[config.mk]
export PLATFORM = asap7
export DESIGN_NAME = mem_ctrl_pipe
export DESIGN_NICKNAME = d
export VERILOG_FILES = /design/src/rtl/mem_pkg.sv /design/src/rtl/mem_ctrl_ram.sv /design/src/rtl/mem_ctrl_pipe.sv
export SDC_FILE = /design/constraint.sdc
export NUM_CORES = 1
export LEC_CHECK = 0
export BUFFER_PORTS_ARGS = -buffer_cell BUFx3_ASAP7_75t_R
export CAP_MARGIN = 25
export CORE_ASPECT_RATIO = 1.75
export CORE_UTILIZATION = 40
export CORNER = TC
export DETAILED_ROUTE_END_ITERATION = 8
export PLACE_DENSITY = 0.61
export SLEW_MARGIN = 20
export SYNTH_ARGS = -nofsm -noshare
export SYNTH_HDL_FRONTEND = slang
export SYNTH_HIERARCHICAL = 1
export SYNTH_MINIMUM_KEEP_SIZE = 0
export SYNTH_SLANG_ARGS = --single-unit
[constraint.sdc]
# times in ps, capacitances in fF
create_clock -name clk -period 460 [get_ports clk]
set_input_delay 92 -clock clk [delete_from_list [all_inputs] [get_ports clk]]
set_output_delay 92 -clock clk [all_outputs]
set_load 5 [all_outputs]
[src/rtl/mem_pkg.sv]
// Shared state encoding, legal read-latency bounds and a clog2 helper
// for the parametrised single-port memory controller.
package mem_pkg;

  typedef enum logic {
    ST_INIT  = 1'b0,
    ST_READY = 1'b1
  } state_t;

  localparam int RD_LAT_MIN = 1;
  localparam int RD_LAT_MAX = 2;

  function automatic int clog2(input int value);
    int r;
    int v;
    r = 0;
    v = value - 1;
    while (v > 0) begin
      r++;
      v = v >> 1;
    end
    return r;
  endfunction

endpackage

[src/rtl/mem_ctrl_ram.sv]
// Inferred single-port synchronous RAM, read-first; 1-cycle read, or 2 with OUT_REG.
// No handshake: a write or read happens on every edge, the controller decides which.
module mem_ctrl_ram
  import mem_pkg::*;
#(
  parameter int DATA_W  = 8,
  parameter int ADDR_W  = 4,
  parameter int DEPTH   = 16,
  parameter bit OUT_REG = 1'b1
) (
  input  logic              clk,
  input  logic              we,
  input  logic [ADDR_W-1:0] addr,
  input  logic [DATA_W-1:0] din,
  output logic [DATA_W-1:0] dout
);

  logic [DATA_W-1:0] r_mem [DEPTH];
  logic [DATA_W-1:0] r_q;

  always_ff @(posedge clk) begin
    if (we) begin
      r_mem[addr] <= din;
    end
    r_q <= r_mem[addr];
  end

  if (OUT_REG) begin : g_oreg
    logic [DATA_W-1:0] r_dout;
    always_ff @(posedge clk) begin
      r_dout <= r_q;
    end
    assign dout = r_dout;
  end else begin : g_noreg
    assign dout = r_q;
  end

endmodule

[src/rtl/mem_ctrl_pipe.sv]
// Memory controller: clear sweep after reset/clr, reads return READ_LAT cycles after accept.
// req_ready is low for the whole sweep; once READY every request is accepted immediately.
module mem_ctrl_pipe
  import mem_pkg::*;
#(
  parameter int                DATA_W      = 8,
  parameter int                ADDR_W      = 4,
  parameter int                DEPTH       = 16,
  parameter int                READ_LAT    = 2,
  parameter logic [DATA_W-1:0] CLEAR_VALUE = '0
) (
  input  logic              clk,
  input  logic              rst,
  input  logic              req_valid,
  output logic              req_ready,
  input  logic              req_write,
  input  logic [ADDR_W-1:0] req_addr,
  input  logic [DATA_W-1:0] req_wdata,
  input  logic              clr,
  output logic              busy,
  output logic              rd_valid,
  output logic [DATA_W-1:0] rd_data,
  output logic              rd_err
);

  localparam int                CNT_W    = clog2(DEPTH) + 1;
  localparam logic [CNT_W-1:0]  CNT_LAST = CNT_W'(DEPTH - 1);
  localparam logic [CNT_W-1:0]  CNT_END  = CNT_W'(DEPTH);
  localparam logic [ADDR_W:0]   ADDR_LIM = (ADDR_W + 1)'(DEPTH);

  if (READ_LAT < RD_LAT_MIN || READ_LAT > RD_LAT_MAX) begin : g_bad_lat
    $error("mem_ctrl_pipe: READ_LAT must be 1 or 2");
  end
  if (DEPTH > (1 << ADDR_W)) begin : g_bad_depth
    $error("mem_ctrl_pipe: DEPTH exceeds address space");
  end

  state_t              r_state;
  logic [CNT_W-1:0]    r_cnt;
  logic [READ_LAT-1:0] r_vld_pipe;
  logic [READ_LAT-1:0] r_err_pipe;
  logic [DATA_W-1:0]   r_hold;

  logic              w_accept;
  logic              w_in_range;
  logic              w_we;
  logic [ADDR_W-1:0] w_ram_addr;
  logic [DATA_W-1:0] w_ram_din;
  logic [DATA_W-1:0] w_ram_dout;
  logic              w_out_vld;
  logic              w_out_err;

  assign busy       = (r_state == ST_INIT);
  assign req_ready  = (r_state == ST_READY);
  assign w_accept   = req_valid && req_ready;
  assign w_in_range = ({1'b0, req_addr} < ADDR_LIM);

  // The sweep owns the RAM port in INIT; out-of-range writes are dropped here.
  assign w_we       = rst && (busy || (w_accept && req_write && w_in_range));
  assign w_ram_addr = busy ? ADDR_W'(r_cnt) : req_addr;
  assign w_ram_din  = busy ? CLEAR_VALUE : req_wdata;

  mem_ctrl_ram #(
    .DATA_W (DATA_W),
    .ADDR_W (ADDR_W),
    .DEPTH  (DEPTH),
    .OUT_REG(READ_LAT == RD_LAT_MAX)
  ) u_ram (
    .clk (clk),
    .we  (w_we),
    .addr(w_ram_addr),
    .din (w_ram_din),
    .dout(w_ram_dout)
  );

  always_ff @(posedge clk) begin
    if (!rst) begin
      r_state <= ST_INIT;
      r_cnt   <= '0;
    end else if (r_state == ST_INIT) begin
      if (r_cnt != CNT_END) begin
        r_cnt <= r_cnt + CNT_W'(1);
      end
      if (r_cnt == CNT_LAST) begin
        r_state <= ST_READY;
      end
    end else if (clr) begin
      r_state <= ST_INIT;
      r_cnt   <= '0;
    end
  end

  // Valid/err shift alongside the RAM read path so they line up with w_ram_dout.
  always_ff @(posedge clk) begin
    if (!rst) begin
      r_vld_pipe <= '0;
      r_err_pipe <= '0;
      r_hold     <= '0;
    end else begin
      r_vld_pipe <= READ_LAT'({r_vld_pipe, w_accept && !req_write});
      r_err_pipe <= READ_LAT'({r_err_pipe, !w_in_range});
      if (w_out_vld) begin
        r_hold <= rd_data;
      end
    end
  end

  assign w_out_vld = r_vld_pipe[READ_LAT-1];
  assign w_out_err = r_err_pipe[READ_LAT-1];
  assign rd_valid  = w_out_vld;
  assign rd_err    = w_out_vld && w_out_err;
  assign rd_data   = !w_out_vld ? r_hold : (w_out_err ? CLEAR_VALUE : w_ram_dout);

endmodule

==> metrics.md, run 1 <==
| Metric | Value |
|---|---|
| Status | finished clean |
| Mapped Cells | 841 |
| Post-DP HPWL | 1320 µm |
| RSZ-0062 raised after global routing | false |
| Hold EP | r_vld_pipe[0] |
| Startpoint type of the worst setup path | flip-flop |
| Cts hold-fix bufs | 0 |
| CTS tree | done |
| Synth Register Bits | 160 |
| Synth cell types | 32 |
| Pwr/cell area | 11200 mW/mm² |
| CP Capture Type | flip-flop |
| Syn Nets | 858 |
| Rows | 80 |
| Layout net count | 838 |
| Area Overhead vs Synth | 6.11% |
| Port Buf Inserts | 27 |
| Worst relative slew slack | 50.2% |
| Area post-placement | 109 µm² |
| Clock skew | 6.14 ps |
| Fin crit period | 403 ps |
| Vias in the first global route | 5953 |
| CTS buffer count | 17 |
| CTS H-tree depth | 4 |
| Final Setup Violations | 0 |
| WHS Path Cells | 2 |
| Peak supply drop | 0.00345 V |
| DIE WIDTH | 14.5 µm |
| WP data arrival | 473 ps |
| Router iterations before antenna repair | 4 |
| Post-CTS Setup Bufs | 0 |
| Post-synthesis sequential area ratio | 42.4% |
| Gpl congestion | 0.536 |
| Finished Core Util | 43.3% |
| Worst R2R Start | req_ready |
| Layout cell share with drive strength beyond 1 | 36.6% |
| Kind of critical path | reg2reg |
| I/O pin count | 29 |
| CTS clk-pin slew, worst paths | 13 ps |
| Tcrit/Tclk final | 87.6% |
| DRC violations left | 0 |
| Max cap viols | 0 |
| Mean routed wirelength per cell | 2.01 µm |
| Setup crit start | req_ready |
| Number of instances resized during post-cts repair | 0 |
| Via count | 6684 |
| Reg-to-reg endpoint | u_ram/r_mem[14][6] |
| Die Y | 23.9 µm |
| Tot Pwr | 1.30 mW |
| Largest net degree at the start of global routing | 65 |
| Core Box Area | 269 µm² |
| Layout Cell Area excl Fill | 117 µm² |
| Hold Crit Class | in2reg |
| Final Max Slew Viols | 0 |
| Initial Utilization | 40.8% |
| Post-Syn Area | 110 µm² |
| WP data required | 530 ps |
| Reg2Reg Depth | 6 |
| Overflow after GRT | 0 |
| Clock root cell | BUFx8 |
| Drt initial violations | 156 |
| GRT Util Overall | 7.22% |
| Worst slew pin tran | 159 ps |
| Diode count | 0 |
| Clock latency on the worst-skew pair | 79 ps |
| Crit-path max FO | 21 |
| R2R setup slack | 57 ps |
| Die ar. | 348 µm² |
| Share of the synthesized area in the top cell type | 42.4% |
| Leak | 109 nW |
| Clock Path Buffers | 2 |
| First-pass GRT wire length | 3100 µm |
| Final Hold Vio Count | 0 |
| Vias per inst | 6.72 |
| Post-route ant nets | 0 |
| Post-Route Setup TNS | 0 ps |
| Multi-input logic area | 50.1 µm² |
| Fmax | 2480 MHz |
| WL final | 2000 µm |
| Synth Warn # | 33 |
| Main area contributors after synthesis | DFFHQNx1, NAND2x1, OA21x2 |
| Clock sink count | 160 |
| Fillers | 1333 |
| Hold Startpoint | req_valid |
| Mean Syn Cell Area | 0.131 µm² |
| Area leader, netlist | DFFHQNx1 |
| Reg area | 46.7 µm² |
-- cells by family after synthesis --
group	after synthesis	synth area share (%)
AOI/OAI and AO/OA	223	21.8
buffers and inverters	166	11.9
DFF	160	42.4
other	1	0.0398
and+or+nand+nor	291	23.8
-- critical path: stages (launching register included) --
cell and delay, ps:
DFFHQNx1 57, INVx2 37, OAI21x1 87, AND3x2 60, AND3x1 86, NOR2x1 26, AO21x2 30
-- power by group --
part	internal (mW)	total (mW)	switching (mW)
clock	0.348	0.534	0.186
sequential	0.527	0.572	0.0443
combinational	0.120	0.197	0.0772
total	0.995	1.30	0.308
-- state kept, by name, indices dropped and copies added, names as in the netlist --
| signal | flops |
|---|---|
| r_cnt | 5 |
| r_hold | 8 |
| r_vld_pipe | 2 |
| req_ready | 1 |
| u_ram/dout | 8 |
| u_ram/r_mem | 128 |
| u_ram/r_q | 8 |
-- worst max path at each step --
stage	endpoint	slack (ps)	cells past startpoint
detailed placement	u_ram/r_mem[10][6]	65	6
global placement	u_ram/r_mem[10][5]	69	7
floorplan	u_ram/r_mem[6][3]	98	10
CTS	u_ram/r_mem[14][6]	66	6
global route	u_ram/r_mem[14][6]	43	6
finish	u_ram/r_mem[14][6]	57	6
-- cells in the final DEF (no fill, tap or decap), drive strengths merged, types with 8 or more instances in the layout --
master	instances
NAND2	167
DFFHQN	160
OA21	108
INV	101
OA211	66
BUF	58
NOR2	41
AO21	36
AND2	22
OR4	15
OR3	13
AND3	13
OR2	10
OA33	8
-- routing by layer --
layer  share of wire [%]  routed length (µm)  GRT usage (%)  up-vias
M7                     0                   0              0        -
M6                     0                   0              0        0
M5                   2.0                  40           2.34        0
M4                   5.0                  99           1.57       26
M3                    55                1100           16.4      225
M2                    38                 757           14.5     3708
M1                     -                   -              -     2725
-- cells in the mapped netlist --
cell	count
NOR2x1	41
OA21x2	108
OA33x2	8
BUFx6f	19
AND4x1	2
BUFx2	20
OA31x2	1
OR2x2	10
NOR3x1	1
AND3x1	4
AO32x1	1
AND3x2	9
NAND2x1	166
OA211x2	66
OR4x1	15
OAI21x1	2
INVx1	90
OA221x2	1
BUFx12f	9
BUFx4f	8
OR3x1	13
DFFHQNx1	160
AND2x2	22
BUFx3	16
INVx3	1
OR5x1	6
AO21x2	8
INVx2	3
AO21x1	28
TIELOx1	1
NAND2x2	1
AND4x2	1
-- through the flow --
step	worst slack [ps]	hold slack, ps	cells
final	57.0	31.2	994
after global routing	43.2	26.6	994
after CTS	66.1	29.4	994
after floorplan	97.6	42.4	841
after detailed placement	65.3	42.9	962
after global placement	68.7	42.4	962
-- cell type report --
cell class | instances | area share [%]
repair buffers | 33 | 2.52
multi-input cells | 514 | 43.0
flip-flops and latches | 160 | 40.0
clock inverters | 7 | 0.550
tie cells | 1 | 0.0375
clock buffers | 25 | 6.32
inverters | 94 | 3.59
well taps | 160 | 4.00
Note: power is estimated with default switching activity, not from simulation.
==> run 2: changes to the inputs <==
--- a/config.mk
+++ b/config.mk
@@ -5,6 +5,7 @@
 export SDC_FILE = /design/constraint.sdc
 export NUM_CORES = 1
 export LEC_CHECK = 0
+export ABC_AREA = 1
 export BUFFER_PORTS_ARGS = -buffer_cell BUFx3_ASAP7_75t_R
 export CAP_MARGIN = 25
 export CORE_ASPECT_RATIO = 1.75
@@ -12,6 +13,7 @@
 export CORNER = TC
 export DETAILED_ROUTE_END_ITERATION = 8
 export PLACE_DENSITY = 0.61
+export RECOVER_POWER = 50
 export SLEW_MARGIN = 20
 export SYNTH_ARGS = -nofsm -noshare
 export SYNTH_HDL_FRONTEND = slang
==> metrics.md, run 2 <==
| Metric | Value |
|---|---|
| Status | finished clean |
| Critical-path cell list | INVx1 -> AO21x2 -> INVx6 -> NOR2x1 -> AND3x1 -> NOR2x1 -> AO21x1 |
| Syn Nets | 878 (+2.3%) |
| WP data required | 530 ps (about the same) |
| Post-synthesis sequential area ratio | 41.4% (-1.1 points) |
| Startpoint type of the worst setup path | flip-flop |
| Clock latency on the worst-skew pair | 80 ps (about the same) |
| Post-Syn Area | 113 µm² (+2.6%) |
| Post-CTS Setup Bufs | 0 (unchanged) |
| Post-DP HPWL | 1410 µm (+6.5%) |
| Overflow after GRT | 0 (unchanged) |
| Main synth FF type | DFFHQNx1 |
| Area leader, netlist | DFFHQNx1 |
| Area Overhead vs Synth | 5.83% |
| Worst path slowest cell | AND3x1 |
| Mapped Cells | 861 (+2.4%) |
| Most numerous cell on the critical path | NOR2x1 |
| Kind of critical path | reg2reg |
| Fin crit period | 397 ps (-5.66 ps) |
| Layout cell share with drive strength beyond 1 | 13.3% (-23 points) |
| Crit-path max FO | 17 (-19%) |
| Vias in the first global route | 6212 (+4.4%) |
| CTS clk-pin slew, worst paths | 12 ps (about the same) |
| Tot Pwr | 1.18 mW (-9.1%) |
| Mean Syn Cell Area | 0.131 µm² (+0.24%) |
| Largest stage delay, worst path | 91 ps (+4 ps) |
| Hold Crit Class | in2reg |
| Pwr/cell area | 9920 mW/mm² (-11%) |
| CTS buffer count | 17 (unchanged) |
| Hold EP | r_vld_pipe[0] |
| CTS tree | done |
| Worst relative slew slack | 46.5% (-3.7 points) |
| Cts hold-fix bufs | 0 (unchanged) |
| DRC violations left | 0 (unchanged) |
| Die ar. | 356 µm² (+2.3%) |
| WP data arrival | 467 ps (-6 ps) |
| Max cap viols | 0 (unchanged) |
| Number of instances resized during post-cts repair | 0 (unchanged) |
| Initial Utilization | 40.8% (about the same) |
| Max FFs per register | 128 (unchanged) |
| CTS H-tree depth | 4 (unchanged) |
| Router iterations before antenna repair | 4 (unchanged) |
| Drt initial violations | 70 (-55%) |
| R2R setup slack | 63 ps (+6 ps) |
| Worst slew pin tran | 171 ps (+11.9 ps) |
| Clock Path Buffers | 2 (unchanged) |
| Gpl congestion | 0.525 (-2.1%) |
| Commonest non-fill, non-tap cell in the layout | NOR2x1 |
| Fraction of registers with async set/reset | 0% (unchanged) |
| Via count | 6419 (-4.0%) |
| Final Max Slew Viols | 0 (unchanged) |
| WL final | 2040 µm (+1.9%) |
| Count leader, synth | NOR2x1 |
| WHS Path Cells | 2 (unchanged) |
| CP Capture Type | flip-flop |
| WP buf/inv | 2 (+1) |
| Vias per inst | 6.29 (-6.4%) |
| Reg2Reg Depth | 7 (+1) |
| Fmax | 2520 MHz (+1.4%) |
| Worst R2R Start | req_ready |
| First-pass GRT wire length | 3210 µm (+3.6%) |
| Share of the synthesized area in the top cell type | 41.4% (-1.1 points) |
| Post-Route Setup TNS | 0 ps (unchanged) |
| Synth Register Bits | 160 (unchanged) |
| Synth cell types | 29 (-9.4%) |
| RSZ-0062 raised after global routing | false |
| Port Buf Inserts | 27 (unchanged) |
| Main area contributors after synthesis | DFFHQNx1, NOR2x1, AO21x1 |
| Clock sink count | 160 (unchanged) |
| Largest net degree at the start of global routing | 61 (-6.2%) |
| Reg-to-reg endpoint | u_ram/r_mem[14][3] |
| Placed Instances | 989 (+2.8%) |
| Hold Startpoint | req_valid |
| Core Box Area | 276 µm² (+2.6%) |
| Die Y | 24.2 µm (+1.2%) |
| Clock skew | 7.65 ps (+1.51 ps) |
| Most frequent cells in the layout | NOR2x1, DFFHQNx1, AO21x1 |
| Clock root cell | BUFx8 |
| Final Hold Vio Count | 0 (unchanged) |
| DIE WIDTH | 14.7 µm (+1.1%) |
| Final Hold Slack | 28.9 ps (-2.28 ps) |
| Post-route ant nets | 0 (unchanged) |
| Peak supply drop | 0.00300 V (-13%) |
| Leak | 105 nW (-3.5%) |
| I/O pin count | 29 (unchanged) |
| Reg with most FFs | u_ram/r_mem |
| Synth cell count leaders | NOR2x1, DFFHQNx1, AO21x1 |
| Final Setup Violations | 0 (unchanged) |
| Family with the most delay on the worst path | simple AND/OR/NAND/NOR gates |
| Diode count | 0 (unchanged) |
| Tcrit/Tclk final | 86.4% (-1.2 points) |
| Layout net count | 863 (+3.0%) |
| GRT Util Overall | 7.37% (+0.15 points) |
| Final cell count without fillers | 1020 (+2.6%) |
| Mean routed wirelength per cell | 2.00 µm (-0.70%) |
| Rows | 81 (+1.3%) |
| Synth Warn # | 33 (unchanged) |
-- run 2: changes by cell type after synthesis, sizes merged, moves of 9 or more --
cell   change
NOR2     +243
OAI21     +66
OR3       -10
OA211     -66
INV       -61
AO21      +95
OR2        -9
OR4       -15
AOI21     +39
NAND2    -148
OA21      -96
-- run 2: cells by family after synthesis --
| logic type | synth area share, % |
|---|---|
| other | 0.0388 |
| AO/OA/AOI/OAI | 22.4 |
| flip-flops | 41.4 |
| buffers and inverters | 8.53 |
| AND/OR/NAND/NOR | 27.7 |
-- run 2: worst max path at each step --
stage | from | to | slack, ps | depth (start not counted)
3_5_place_dp | req_ready | u_ram/r_mem[13][5] | 74 | 9
6_report | req_ready | u_ram/r_mem[14][3] | 63 | 7
3_3_place_gp | req_ready | u_ram/r_mem[13][6] | 78 | 9
4_1_cts | req_ready | u_ram/r_mem[13][3] | 68 | 9
2_1_floorplan | req_ready | u_ram/r_mem[4][0] | 113 | 10
5_1_grt | req_ready | u_ram/r_mem[14][2] | 38 | 7
-- run 2: through the flow --
stage	utilization (%)	setup WS, ps	cell area [µm²]
after floorplan	-	113	113
after global placement	40.8	77.8	113
after detailed placement	40.8	74.1	113
after CTS	43.4	67.7	120
after global routing	43.2	38.2	119
final	43.2	62.7	119
-- run 2: area by class of cell --
class	instances	area, µm²
Clock buffer	30	7.14
Clock inverter	1	0.0729
Fill cell	1418	157
Inverter	33	1.55
Multi-Input combinational cell	600	56.3
Sequential cell	160	46.7
Tap cell	162	4.72
Tie cell	1	0.0437
Timing Repair Buffer	33	2.93
-- run 2: metal layers --
layer | vias up | share of wire (%) | GRT usage [%] | wire length [µm]
M7 | - | 0 | 0 | 0
M6 | 0 | 0 | 0 | 0
M5 | 0 | 2.1 | 1.94 | 43
M4 | 35 | 4.1 | 2.17 | 84
M3 | 175 | 57 | 17.0 | 1150
M2 | 3475 | 37 | 14.3 | 756
M1 | 2734 | - | - | -
-- run 2: report_power, final --
part	leakage (nW)	total, mW	switching, mW	internal (mW)
Sequential	35.1	0.537	0.0385	0.498
Clock	10.9	0.484	0.168	0.316
Combinational	58.9	0.164	0.0855	0.0781
Total	105	1.18	0.292	0.892
==> run 3: changes to the inputs <==
--- a/config.mk
+++ b/config.mk
@@ -6,7 +6,7 @@
 export NUM_CORES = 1
 export LEC_CHECK = 0
 export ABC_AREA = 1
-export BUFFER_PORTS_ARGS = -buffer_cell BUFx3_ASAP7_75t_R
+export BUFFER_PORTS_ARGS = -buffer_cell BUFx2_ASAP7_75t_R
 export CAP_MARGIN = 25
 export CORE_ASPECT_RATIO = 1.75
 export CORE_UTILIZATION = 40
==> metrics.md, run 3 (synthesized netlist as in run 2, its figures left out) <==
| Metric | Value |
|---|---|
| Setup WS post-layout | 64.0 ps (+1.26 ps) |
| Max cap viols | 0 (unchanged) |
| Post-route ant nets | 0 (unchanged) |
| Largest stage delay, worst path | 62 ps (-29 ps) |
| Worst slew pin tran | 171 ps (-0.168 ps) |
| WL M2 | 749 µm (-0.93%) |
| WL M3 | 1190 µm (+3.3%) |
| WP data required | 522 ps (-8 ps) |
| Worst relative slew slack | 46.6% (+0.053 points) |
| Clock skew | 9.21 ps (+1.57 ps) |
| Gpl congestion | 0.529 (+0.76%) |
| Overflow after GRT | 0 (unchanged) |
| Worst path slowest cell | BUFx6f |
| Layout cell share with drive strength beyond 1 | 13.1% (-0.15 points) |
| M2 Use GR | 14.4% (+0.039 points) |
| DRC violations left | 0 (unchanged) |
| WP data arrival | 458 ps (-9 ps) |
| Clock Power Share | 44.7% (+3.8 points) |
| Rows | 81 (unchanged) |
| Fin crit period | 396 ps (-1.26 ps) |
| Startpoint type of the worst setup path | flip-flop |
| Tcrit/Tclk final | 86.1% (-0.27 points) |
| Final Setup Violations | 0 (unchanged) |
| Vias per inst | 6.33 (+0.57%) |
| Most frequent cells in the layout | NOR2x1, DFFHQNx1, AO21x1 |
| I/O pin count | 29 (unchanged) |
| Layout net count | 864 (+0.12%) |
| First-pass GRT wire length | 3240 µm (+1.0%) |
| Leak | 107 nW (+1.8%) |
| Clock root cell | BUFx8 |
| Sw Share | 23.8% (-0.91 points) |
| Post-CTS Setup Bufs | 0 (unchanged) |
| Hold Crit Class | in2reg |
| CTS tree | done |
| Max FFs per register | 128 (unchanged) |
| Clock Path Buffers | 2 (unchanged) |
| Post-Route Setup TNS | 0 ps (unchanged) |
| Pwr/cell area | 10500 mW/mm² (+5.8%) |
| Initial Utilization | 40.8% (unchanged) |
| Die Y | 24.2 µm (unchanged) |
| Diode count | 0 (unchanged) |
| CP Capture Type | flip-flop |
| Clock latency on the worst-skew pair | 82 ps (+2 ps) |
| WL M4 | 75 µm (-11%) |
| DIE WIDTH | 14.7 µm (unchanged) |
| Switching pwr | 300 µW (+2.8%) |
| M3 usage | 17.3% (+0.34 points) |
| CTS H-tree depth | 4 (unchanged) |
| Post-DP HPWL | 1410 µm (about the same) |
| Number of instances resized during post-cts repair | 0 (unchanged) |
| Router iterations before antenna repair | 2 (-2) |
| Core Box Area | 276 µm² (unchanged) |
| Via count | 6468 (+0.76%) |
| Die ar. | 356 µm² (unchanged) |
| Vias in the first global route | 6205 (-0.11%) |
| Gr busiest metal | M3 |
| Largest net degree at the start of global routing | 59 (-3.3%) |
| Crit-path max FO | 58 (+41) |
| Critical-path cell list | BUFx2 -> AND2x2 -> INVx1 -> OA21x2 -> INVx1 -> BUFx6f -> NOR2x1 -> OAI21x1 -> AOI21x1 -> NOR2x1 -> NAND2x1 |
| Drt initial violations | 113 (+61%) |
| Worst slack, placed | 87.9 ps (+13.8 ps) |
| Commonest non-fill, non-tap cell in the layout | NOR2x1 |
| Flop pwr share | 42.4% (-2.9 points) |
| Reg with most FFs | u_ram/r_mem |
| Final Max Slew Viols | 0 (unchanged) |
| Combinational share of power | 12.9% (-0.9 points) |
| Internal power | 964 µW (+8.0%) |
| CTS buffer count | 17 (unchanged) |
| GRT Util Overall | 7.43% (+0.064 points) |
| RSZ-0062 raised after global routing | false |
| Kind of critical path | reg2reg |
| Status | finished clean |
| CTS clk-pin slew, worst paths | 12 ps (about the same) |
| M4 Usage GRT | 1.66% (-0.52 points) |
| Cts hold-fix bufs | 0 (unchanged) |
| WL final | 2060 µm (+1.3%) |
| Area Overhead vs Synth | 6.77% |
| Fmax | 2530 MHz (+0.32%) |
| Final Hold Vio Count | 0 (unchanged) |
| Port Buf Inserts | 27 (unchanged) |
| Peak supply drop | 0.00319 V (+6.2%) |
| Mean routed wirelength per cell | 2.02 µm (+1.1%) |
| Clock sink count | 160 (unchanged) |
-- run 3: cell types whose count changed in the layout (fill, tap and decap cells not counted), moves of 3 or more --
cell,change
BUFx4f,-8
BUFx2,+16
BUFx10,+3
BUFx24,+3
BUFx3,-14
-- run 3: final timing paths --
path                 from            end  slack [ps]  cells after the start
max reg2reg     req_ready   u_ram/r_q[6]          64                     11
max             req_ready   u_ram/r_q[6]          64                     11
min reg2reg  u_ram/r_q[0]  u_ram/dout[0]          39                      1
min             req_valid  r_vld_pipe[0]          34                      2
-- run 3: layer usage --
layer  up-vias  part of all wire (%)
M6           0                     0
M2        3531                    36
M7           -                     0
M3         168                    58
M5           0                   2.3
M1        2737                     -
M4          32                   3.6
-- run 3: critical path, delay by kind of cell, from the launching register on --
| family | cells | cell delay, ps |
|---|---|---|
| simple gates | 4 | 94 |
| buf+inv | 4 | 145 |
| flops | 1 | 51 |
| compound gates | 3 | 60 |
-- run 3: power by group through the flow --
stage	clock network (mW)	logic [mW]	registers [mW]
6_report	0.565	0.163	0.536
5_1_grt	0.585	0.173	0.539
4_1_cts	0.572	0.165	0.537
3_5_place_dp	0	0.164	0.548
3_3_place_gp	0	0.163	0.548
2_1_floorplan	0	0.159	0.544
-- run 3: area by class of cell --
| class | instances | area [µm²] |
|---|---|---|
| flip-flops and latches | 160 | 46.7 |
| multi-input cells | 600 | 56.2 |
| clock buffers | 30 | 8.41 |
| inverters | 33 | 1.52 |
| fillers | 1396 | 156 |
| repair buffers | 34 | 2.74 |
| clock inverters | 2 | 0.146 |
| tie cells | 1 | 0.0437 |
| well taps | 162 | 4.72 |
-- run 3: stage by stage --
step	std cells	utilization, %	power, mW	area (µm²)	hold WS (ps)
after global placement	990	40.6	0.712	112	42.9
after floorplan	861	-	0.703	113	42.4
after global routing	1022	43.6	1.30	120	29.0
final	1022	43.6	1.26	120	33.8
after detailed placement	990	40.6	0.712	112	43.9
after CTS	1022	43.7	1.27	121	31.3
